--- config.mk ---
export PLATFORM = ihp-sg13g2
export DESIGN_NAME = binary_mul_pipe_bi
export DESIGN_NICKNAME = d
export VERILOG_FILES = /design/src/rtl/binary_mul_pipe_bi.sv
export SDC_FILE = /design/constraint.sdc
export NUM_CORES = 1
export LEC_CHECK = 0
export BUFFER_PORTS_ARGS = -buffer_cell sg13g2_buf_2
export CAP_MARGIN = 40
export CORE_MARGIN = 20
export CORE_UTILIZATION = 60
export CTS_CLUSTER_DIAMETER = 80
export CTS_CLUSTER_SIZE = 7
export DETAILED_ROUTE_END_ITERATION = 8
export PLACE_DENSITY = 0.91
export REMOVE_ABC_BUFFERS = 1
export SLEW_MARGIN = 20
export SYNTH_ARGS = -nofsm -noshare
export SYNTH_HDL_FRONTEND = slang
export SYNTH_SLANG_ARGS = --single-unit
--- constraint.sdc ---
create_clock -name clk -period 2.8 [get_ports clk]
set_input_delay 0.28 -clock clk [delete_from_list [all_inputs] [get_ports clk]]
set_output_delay 0.28 -clock clk [all_outputs]
set_load 0.005 [all_outputs]
--- src/rtl/binary_mul_pipe_bi.sv ---
// rtl/binary_mul_pipe_bi.sv - fully pipelined signed/unsigned binary multiplier
// Optional saturation of overflowing results: define BINARY_MUL_SAT_EN.
module binary_mul_pipe_bi #(
    parameter int WIDTH      = 5,
    parameter int STAGE_BITS = 1,
    parameter int OUT_W      = 2*WIDTH-1
) (
    input  logic             clk,
    input  logic             rst,
    input  logic             en,
    input  logic             in_valid,
    input  logic             signed_mode,
    input  logic [WIDTH-1:0] A,
    input  logic [WIDTH-1:0] B,
    output logic             out_valid,
    output logic [OUT_W-1:0] P,
    output logic             ovf
);
    localparam int K  = WIDTH / STAGE_BITS;
    localparam int W2 = 2 * WIDTH;

    // Index 0 is the capture stage; index k holds the result of partial-product stage k.
    logic [WIDTH-1:0] a_q   [0:K-1];
    logic [WIDTH-1:0] b_q   [0:K-1];
    logic             m_q   [0:K];
    logic             v_q   [0:K];
    logic [W2-1:0]    acc_q [0:K];
    logic [W2-1:0]    acc_d [1:K];

    logic             out_valid_q;
    logic [OUT_W-1:0] p_q;
    logic             ovf_q;
    logic [OUT_W-1:0] p_d;
    logic             ovf_d;
    logic [W2-1:0]    f;

    // Adds STAGE_BITS multiples of A starting at multiplier bit 'base'; B's MSB weighs -2^(WIDTH-1) when signed.
    function automatic logic [W2-1:0] pp_step(input logic [W2-1:0]    acc,
                                              input logic [WIDTH-1:0] a,
                                              input logic [WIDTH-1:0] b,
                                              input logic             mode,
                                              input int               base);
        logic [W2-1:0]    a_ext;
        logic [W2-1:0]    term;
        logic [W2-1:0]    sum;
        logic [WIDTH-1:0] bs;
        a_ext = mode ? {{WIDTH{a[WIDTH-1]}}, a} : {{WIDTH{1'b0}}, a};
        term  = a_ext << base;
        bs    = b >> base;
        sum   = acc;
        for (int j = 0; j < STAGE_BITS; j++) begin
            if (bs[0]) begin
                if (mode && (base + j == WIDTH - 1))
                    sum = sum - term;
                else
                    sum = sum + term;
            end
            term = term << 1;
            bs   = bs >> 1;
        end
        return sum;
    endfunction

    always_comb begin
        for (int k = 1; k <= K; k++)
            acc_d[k] = pp_step(acc_q[k-1], a_q[k-1], b_q[k-1], m_q[k-1], (k-1)*STAGE_BITS);
    end

    assign f = acc_q[K];

    generate
        if (OUT_W == W2) begin : g_full
            assign ovf_d = 1'b0;
        end else begin : g_narrow
            assign ovf_d = m_q[K] ? (f[W2-1:OUT_W-1] != {(W2-OUT_W+1){f[W2-1]}})
                                  : (f[W2-1:OUT_W] != '0);
        end
    endgenerate

`ifdef BINARY_MUL_SAT_EN
    always_comb begin
        p_d = f[OUT_W-1:0];
        if (ovf_d) begin
            if (!m_q[K])
                p_d = '1;
            else if (f[W2-1])
                p_d = {1'b1, {(OUT_W-1){1'b0}}};
            else
                p_d = {1'b0, {(OUT_W-1){1'b1}}};
        end
    end
`else
    assign p_d = f[OUT_W-1:0];
`endif

    always_ff @(posedge clk or posedge rst) begin
        if (rst) begin
            for (int k = 0; k < K; k++) begin
                a_q[k] <= '0;
                b_q[k] <= '0;
            end
            for (int k = 0; k <= K; k++) begin
                m_q[k]   <= 1'b0;
                v_q[k]   <= 1'b0;
                acc_q[k] <= '0;
            end
            out_valid_q <= 1'b0;
            p_q         <= '0;
            ovf_q       <= 1'b0;
        end else if (en) begin
            a_q[0]   <= A;
            b_q[0]   <= B;
            m_q[0]   <= signed_mode;
            v_q[0]   <= in_valid;
            acc_q[0] <= '0;
            for (int k = 1; k < K; k++) begin
                a_q[k] <= a_q[k-1];
                b_q[k] <= b_q[k-1];
            end
            for (int k = 1; k <= K; k++) begin
                m_q[k]   <= m_q[k-1];
                v_q[k]   <= v_q[k-1];
                acc_q[k] <= acc_d[k];
            end
            // Result registers only load on a valid op so bubbles leave the last product visible.
            out_valid_q <= v_q[K];
            if (v_q[K]) begin
                p_q   <= p_d;
                ovf_q <= ovf_d;
            end
        end
    end

    assign out_valid = out_valid_q;
    assign P         = p_q;
    assign ovf       = ovf_q;
endmodule

==> results.md, run 1 <==
- Wire length per cell: 24.6 µm
- DRT Pass-1 Iters: 5
- Tapcells: 0
- Post CTS Setup Buffer Count: 0
- Antenna-violating nets left: 0
- First-pass GRT wire length: 24,800 µm
- Dpl cells: 575
- Avg Cell Area, Syn: 18.3 µm²
- Max rail drop VDD: 4.03 mV
- Vias in the first global route: 4,078
- Worst EP arrival: 1.85 ns
- Mux cell area share after synthesis: 0.124
- Sequential-to-total area share from yosys stat: 0.526
- R2R depth: 7
- Crit path from: a_q[1]
- Number of synthesized register bits: 107
- Fin crit share: 0.585
- Most frequent cells in the layout: 107 x dfrbpq_1, 67 x mux2_1, 51 x nand2_1, 51 x nor2_1, 46 x buf_1
- Dpl cell area: 0.0101 mm²
- Synth Instances: 545
- Slowest cell on crit path: a221oi_1
- Sw Share: 0.236
- Number of diodes: 0
- Max FO, Critical Path: 8
- Synth unique cells: 32
- Int Pwr: 3.51 mW
- IO Port Bufs: 25
- Max Clock Freq: 611 MHz
- Fin Hold WS: 0.131 ns
- Net Switching: 1.09 mW
- Initial core utilization: 0.622
- Hold Crit Start: B[2]
- Leak: 415 nW
- Final Cell Area: 0.0106 mm²
- Global route overflow: 0
- CP startpoint kind: flop
- Power, Total: 4.60 mW
- Via count: 4,038
- HP Class: input port to flop
- Max-fanout violation count: 1
- Area Overhead vs Synth: 5.78%
- Worst Path Required: 3.01 ns
- CTS Buf Count: 17
- Xor/xnor share of the synthesized area: 0.0538
- Die height: 169 µm
- Slew Viols, Final: 0
- Worst-path cell chain: buf_1, or3_1, a221oi_1, nand3b_1, and4_1, or4_1, nor3_2
- Comb pwr share: 0.215
- RSZ-0062 raised after global routing: no
- CTS root buf: buf_4
- Simple-gate share of the synthesized area: 0.152
- Via-to-Cell Ratio: 6.76
- Largest net degree at the start of global routing: 17
- Power Density: 436 mW/mm²
- Worst-Margin Slew: 0.307 ns
- Worst r2r src: a_q[1]
- Setup CP Type: flop to flop
- Final cell count without fillers: 597
- Maxcap violations: 0
- Io pins: 26
- Routed WL: 14,700 µm
- Core area: 0.0160 mm²
- Compound-Gate Fraction of Synth Area: 0.0904
- Die area: 0.0285 mm²
- Clk network pwr share: 0.171
- Yosys warnings: 1
- Seq pwr share: 0.614
- Final hold vios: 0
- Clock Path Buffers: 2
- Gp weighted congestion: 0.476
- Worst-Skew Late Latency: 0.34 ns
- Status: complete, but fails checks
- GR Util All Layers: 0.0733
- Violated checks: max-fanout violations
- Fin Setup TNS: 0 ns
- H-tree levels: 4
- Post-CTS sizing: 0
- Clock sink count: 107
- Synthesized area: 0.00997 mm²
- # hold bufs at CTS: 0
- Hold Crit Depth: 2
- Nets: 609
- Drt first-iter violations: 288
- Share of layout cells above drive strength 1: 0.0771
- Die width: 169 µm
- CTS tree: done
- Critical Path Max Stage Delay: 0.29 ns
- # rows: 33
- Max-slew headroom: 0.877
- DRC: 0
- Commonest non-fill, non-tap cell in the layout: dfrbpq_1
- CTS clock-pin slew for the worst setup and hold paths: 0.04 ns
- Fin crit period: 1.64 ns
- Initial antenna violation count: 0
- Detail Placement HPWL: 11,100 µm
- # setup viols final: 0
- Largest family of logic cells by synthesized area: simple AND/OR/NAND/NOR gates
- CP endpoint kind: flop
- Worst Skew: 0.00339 ns
## cells by family after synthesis
group           after synthesis
buf+inv                      65
simple gates                177
mux                          68
xor+xnor                     37
flops                       107
compound gates               91
## synth_stat cells
cell type    n  area, µm²
dfrbpq_1   107       5240
mux2_1      67       1220
nand2_1     51        370
nor2_1      51        370
a21oi_1     38        345
o21ai_1     32        290
buf_1       31        225
inv_1       23        125
xor2_1      19        276
nand3_1     18        163
xnor2_1     18        261
nor3_1      11       99.8
a221oi_1     9        131
a22oi_1      9       97.6
nor2b_1      9       81.6
nand3b_1     6       76.2
nand4_1      6       65.3
nand2b_1     5       45.4
or3_1        5       63.5
and2_1       4       36.3
buf_2        4       36.3
buf_4        4       58.1
a21o_1       3       38.1
and4_1       3       43.5
nor4_1       3       32.7
and3_1       2       25.4
buf_8        2       47.2
and4_2       1       16.3
buf_16       1       45.4
mux2_2       1       20.0
nor3_2       1       16.3
or4_1        1       14.5
## state kept, by name (all words and copies together) (netlist names)
register,flops
ovf,1
b_q,15
m_q,6
acc_q,34
v_q,6
f,10
P,9
out_valid,1
a_q,25
## area by class of cell
class,instances,area (µm²)
fillers,723,5500
flip-flops and latches,107,5240
multi-input cells,373,4190
repair buffers,72,570
clock buffers,17,392
inverters,23,125
clock inverters,5,27.2
## path summary, 6_finish.rpt
check	to	slack, ns
max reg2reg	f[8]	1.16
min in group asynchronous	out_valid	0.28
max in group asynchronous	b_q[21]	1.72
min reg2reg	b_q[16]	0.29
max	f[8]	1.16
min	b_q[22]	0.13
## stage by stage
| step | setup slack [ns] | util |
|---|---|---|
| floorplan | 0.474 | - |
| global placement | 1.29 | 0.631 |
| detailed placement | 1.21 | 0.631 |
| CTS | 1.20 | 0.658 |
| global route | 1.10 | 0.658 |
| finish | 1.16 | 0.658 |
## layer usage
| metal | part of all wire | wire [µm] | track usage |
|---|---|---|---|
| Metal5 | 0.0016 | 23 | 0 |
| Metal4 | 0.046 | 684 | 0.00112 |
| Metal3 | 0.37 | 5500 | 0.0963 |
| Metal2 | 0.58 | 8510 | 0.210 |
## power groups by stage
stage / combinational (mW) / clock [mW] / sequential [mW]
after global routing: 1.09 / 0.858 / 2.86
after floorplan: 0.712 / 0 / 2.79
after CTS: 0.985 / 0.805 / 2.82
final: 0.987 / 0.788 / 2.82
after global placement: 0.918 / 0 / 2.82
after detailed placement: 0.978 / 0 / 2.84
## worst max-delay path: cells and delay by family, from the launching register on
| family | cells | cell delay, ns |
|---|---|---|
| flip-flops | 1 | 0.22 |
| buffers and inverters | 1 | 0.16 |
| AO/OA/AOI/OAI | 1 | 0.29 |
| AND/OR/NAND/NOR | 5 | 0.85 |
Note: power is estimated with default switching activity, not from simulation.
==> run 2, diff against run 1 <==
Settings changed: CORE_UTILIZATION 60 to 55, PLACE_DENSITY 0.91 to 0.88.
Clock period 2.8 ns to 1.4 ns, I/O delays scaled along.
==> results.md, run 2 (synthesis gave the netlist of run 1 again) <==
- Violated checks: max-fanout violations, negative setup slack
- Max reg flops: 34
- CTS Buf Count: 17
- Wire length per cell: 23.0 µm
- HP Class: input port to asynchronous set/reset pin
- Worst setup margin: -0.00689 ns
- Via-to-Cell Ratio: 6.41
- Worst Skew: 0.00853 ns
- Number of diodes: 0
- Routed Metal3 length: 5580 µm
- GR Util All Layers: 0.0656
- Footprint of the multi-input gates: 0.00425 mm²
- Power Density: 844 mW/mm²
- Dpl cells: 594
- Clock sink count: 107
- # rows: 34
- Maxcap violations: 0
- Dpl ws: -0.0595 ns
- Worst EP arrival: 1.62 ns
- RSZ-0062 raised after global routing: yes
- DRT Pass-1 Iters: 4
- Fin Hold WS: 0.162 ns
- Max rail drop VDD: 13.2 mV
- CTS tree: done
- Fin crit share: 1.00
- Detail Placement HPWL: 10,700 µm
- Vias in the first global route: 4,055
- CTS clock-pin slew for the worst setup and hold paths: 0.04 ns
- Final hold vios: 0
- Drt first-iter violations: 212
- Reg-to-Reg End: f[8]
- Nets: 647
- # setup viols final: 1
- Clock Path Buffers: 2
- Metal4 WL: 828 µm
- Fin Setup TNS: -0.00689 ns
- Core area: 0.0173 mm²
- Reg area: 0.00525 mm²
- Worst-Margin Slew: 0.229 ns
- Die width: 175 µm
- Commonest non-fill, non-tap cell in the layout: dfrbpq_1
- H-tree levels: 4
- Die height: 175 µm
- Final Cell Area: 0.0110 mm²
- Io pins: 26
- Leak: 470 nW
- Via count: 4,073
- Initial core utilization: 0.577
- Status: complete, but fails checks
- CTS root buf: buf_4
- Tapcells: 0
- CP startpoint kind: flop
- Max-fanout violation count: 1
- Gp weighted congestion: 0.475
- Power, Total: 9.33 mW
- Dpl cell area: 0.0103 mm²
- Die area: 0.0305 mm²
- First-pass GRT wire length: 24,000 µm
- Post-layout util: 0.640
- Share of layout cells above drive strength 1: 0.113
- Initial antenna violation count: 0
- CP endpoint kind: flop
- R2R depth: 8
- WL Metal2: 8150 µm
- Slew Viols, Final: 0
- Max Clock Freq: 711 MHz
- Final cell count without fillers: 635
- Fin crit period: 1.41 ns
- DRC: 0
- Worst-Skew Late Latency: 0.34 ns
- Largest registers: acc_q x34, a_q x25, b_q x15
- IO Port Bufs: 25
- Worst r2r src: a_q[2]
- Global route overflow: 0
- Most frequent cells in the layout: 103 x dfrbpq_1, 67 x mux2_1, 59 x buf_1, 51 x nand2_1, 48 x nor2_1
- Largest net degree at the start of global routing: 17
- Worst Path Required: 1.61 ns
- Biggest register: acc_q
- Max FO, Critical Path: 6
- Setup CP Type: flop to flop
- Antenna-violating nets left: 0
- Routed WL: 14,600 µm
- Filler Cell Count: 780
- Max-slew headroom: 0.909
- Area Overhead vs Synth: 10.8%
- R2R Setup Slk: -0.007 ns
run 2: cell count changes in the layout (fill, tap and decap cells not counted), sizes merged:
cell         previous run  this run
buf                    89       115
dlygate4sd3             0        12
run 2: what timing repair did:
item | 4_1_cts | 5_1_grt
hold endpoints to repair | 12 | 0
endpoints found under the setup margin | 2 | 8
gates resized for setup | 6 | 12
pin swaps | 2 | 12
setup buffers | 0 | 7
hold buffers | 12 | 0
run 2: how the worst max path moves through the flow:
| stage | from | end | slack [ns] | cells after the start |
|---|---|---|---|---|
| floorplan | rst | P[0] | -0.79 | 1 |
| global placement | a_q[2] | f[9] | 0.07 | 8 |
| detailed placement | a_q[1] | f[8] | -0.06 | 8 |
| CTS | a_q[2] | f[8] | 0.006 | 7 |
| global route | a_q[2] | f[8] | -0.06 | 9 |
| finish | a_q[2] | f[8] | -0.007 | 8 |
run 2: area by class of cell:
| type | instances | share of cell area |
|---|---|---|
| flip-flops and latches | 107 | 0.475 |
| multi-input cells | 373 | 0.385 |
| repair buffers | 110 | 0.0908 |
| clock buffers | 17 | 0.0355 |
| inverters | 23 | 0.0113 |
| clock inverters | 5 | 0.00246 |
run 2: report_power, final:
part / switching [mW] / internal [mW] / total, mW
clock: 0.704 / 0.874 / 1.58
combinational: 1.03 / 1.10 / 2.13
sequential: 0.453 / 5.17 / 5.62
run 2: critical path, stage by stage, from the launching register on:
cell and delay, ns:
dfrbpq_2 0.22, buf_1 0.13, nor2b_1 0.05, a221oi_1 0.18
buf_2 0.14, nand3b_1 0.14, and4_2 0.15, or4_1 0.21
nor3_2 0.06
run 2: metal layers:
metal / up-vias / GRT usage / share of wire
Metal5: - / 0 / 0.0021
Metal4: 3 / 0.00221 / 0.057
Metal3: 128 / 0.0941 / 0.38
Metal2: 1801 / 0.176 / 0.56
Metal1: 2141 / - / -
==> run 3, diff against run 2 <==
Settings changed: CORE_UTILIZATION 55 to 60, PLACE_DENSITY 0.88 to 0.91.
Clock period 1.4 ns to 1.7 ns, I/O delays scaled along.
==> results.md, run 3 (synthesis gave the netlist of run 1 again) <==
- Via count: 4,048
- Initial core utilization: 0.622
- Antenna-violating nets left: 0
- # hold bufs at CTS: 0
- Wire length per cell: 23.6 µm
- # rows: 33
- Drt first-iter violations: 256
- Via-to-Cell Ratio: 6.66
- Slew Viols, Final: 0
- Max Clock Freq: 620 MHz
- IO Port Bufs: 25
- Footprint of the multi-input gates: 0.00419 mm²
- Filler Cell Count: 721
- RSZ-0062 raised after global routing: no
- Commonest non-fill, non-tap cell in the layout: dfrbpq_1
- Dpl ws: 0.155 ns
- DRC: 0
- Max rail drop VDD: 11.2 mV
- Worst-Margin Slew: 0.315 ns
- Worst-path cell chain: buf_1, inv_1, o21ai_1, a22oi_1, nand3b_1, and4_1, or4_1, nor3_2
- HP Class: input port to flop
- Fin crit period: 1.61 ns
- H-tree levels: 4
- Largest net degree at the start of global routing: 17
- Leak: 409 nW
- Reg area: 0.00524 mm²
- Max-slew headroom: 0.874
- Status: complete, but fails checks
- Post-CTS sizing: 0
- Critical Path Max Stage Delay: 0.23 ns
- Worst EP arrival: 1.82 ns
- Most frequent cells in the layout: 107 x dfrbpq_1, 67 x mux2_1, 51 x nand2_1, 51 x nor2_1, 46 x buf_1
- Vias in the first global route: 3,894
- CTS tree: done
- First-pass GRT wire length: 23,600 µm
- CTS Buf Count: 17
- Max reg flops: 34
- Final cell count without fillers: 608
- Largest registers: acc_q x34, a_q x25, b_q x15
- Post-layout util: 0.666
- Gp weighted congestion: 0.476
- Global route overflow: 0
- # setup viols final: 0
- CP startpoint kind: flop
- Initial antenna violation count: 0
- Maxcap violations: 0
- Die area: 0.0285 mm²
- Clock sink count: 107
- Post CTS Setup Buffer Count: 0
- CP endpoint kind: flop
- Violated checks: max-fanout violations
- DRT Pass-1 Iters: 4
- Power Density: 705 mW/mm²
- Worst-Skew Late Latency: 0.34 ns
- Die height: 169 µm
- Die width: 169 µm
- Fin Hold WS: 0.0262 ns
- Io pins: 26
- Biggest register: acc_q
- CTS root buf: buf_4
- Setup CP Type: flop to flop
- Detail Placement HPWL: 10,800 µm
- Routed WL: 14,300 µm
- CTS clock-pin slew for the worst setup and hold paths: 0.04 ns
- Number of diodes: 0
- Final hold vios: 0
- Nets: 620
- Share of layout cells above drive strength 1: 0.0839
- Max-fanout violation count: 1
- Slowest cell on crit path: dfrbpq_1
- Area Overhead vs Synth: 7.22%
- Metal4 WL: 997 µm
- Core area: 0.0160 mm²
- Dpl cells: 580
- Worst setup margin: 0.0877 ns
- Fin crit share: 0.948
- Tapcells: 0
- Worst Skew: 0.00641 ns
- Max FO, Critical Path: 6
- Routed Metal3 length: 5440 µm
- Clock Path Buffers: 2
- WL Metal2: 7820 µm
- GR Util All Layers: 0.0698
- Worst Path Required: 1.91 ns
-- run 3: cell count changes in the layout (fill, tap and decap cells not counted), moves of 2 or more --
cell / previous run / this run
nor4_1: 0 / 3
nor4_2: 3 / 0
buf_2: 36 / 31
a21oi_1: 36 / 38
buf_1: 59 / 46
dlygate4sd3_1: 12 / 6
a21oi_2: 2 / 0
nor2_2: 3 / 0
buf_4: 3 / 1
dfrbpq_1: 103 / 107
nor2_1: 48 / 51
dfrbpq_2: 4 / 0
-- run 3: layout make-up --
| class | count | area share |
|---|---|---|
| flip-flops and latches | 107 | 0.490 |
| inverters | 23 | 0.0117 |
| repair buffers | 83 | 0.0667 |
| clock buffers | 17 | 0.0366 |
| clock inverters | 5 | 0.00254 |
| multi-input cells | 373 | 0.392 |
-- run 3: where the power goes --
part | internal (mW) | total (mW) | switching [mW]
combinational | 0.828 | 1.61 | 0.784
sequential | 4.25 | 4.63 | 0.381
clock | 0.719 | 1.29 | 0.575
-- run 3: per-stage QoR --
step           power, mW  instance area (µm²)  setup TNS (ns)
3_5_place_dp        6.26                10200               0
3_3_place_gp        6.14                10200               0
5_1_grt             7.89                10700               0
2_1_floorplan       5.77                 9560          -55.25
4_1_cts             7.57                10600               0
6_report            7.54                10700               0
-- run 3: worst paths after layout --
kind	startpoint	to	slack (ns)	depth (start not counted)
setup reg to reg	a_q[0]	f[8]	0.09	8
setup / recovery	a_q[0]	f[8]	0.09	8
hold reg to reg	out_valid	out_valid	0.29	2
hold / removal	B[3]	b_q[23]	0.03	2
min in group asynchronous	rst	f[3]	0.16	2
max in group asynchronous	rst	acc_q[48]	1.03	4
-- run 3: metal layers --
layer | global-route usage | part of all wire
Metal2 | 0.191 | 0.55
Metal4 | 0.00321 | 0.070
Metal5 | 0 | 0.0041
Metal3 | 0.0969 | 0.38
-- run 3: worst max-delay path: cells and delay by family, from the launching register on --
family                 cells  cell delay, ns
and+or+nand+nor            4            0.67
AOI/OAI and AO/OA          2            0.35
DFF                        1            0.23
buffers and inverters      2            0.22
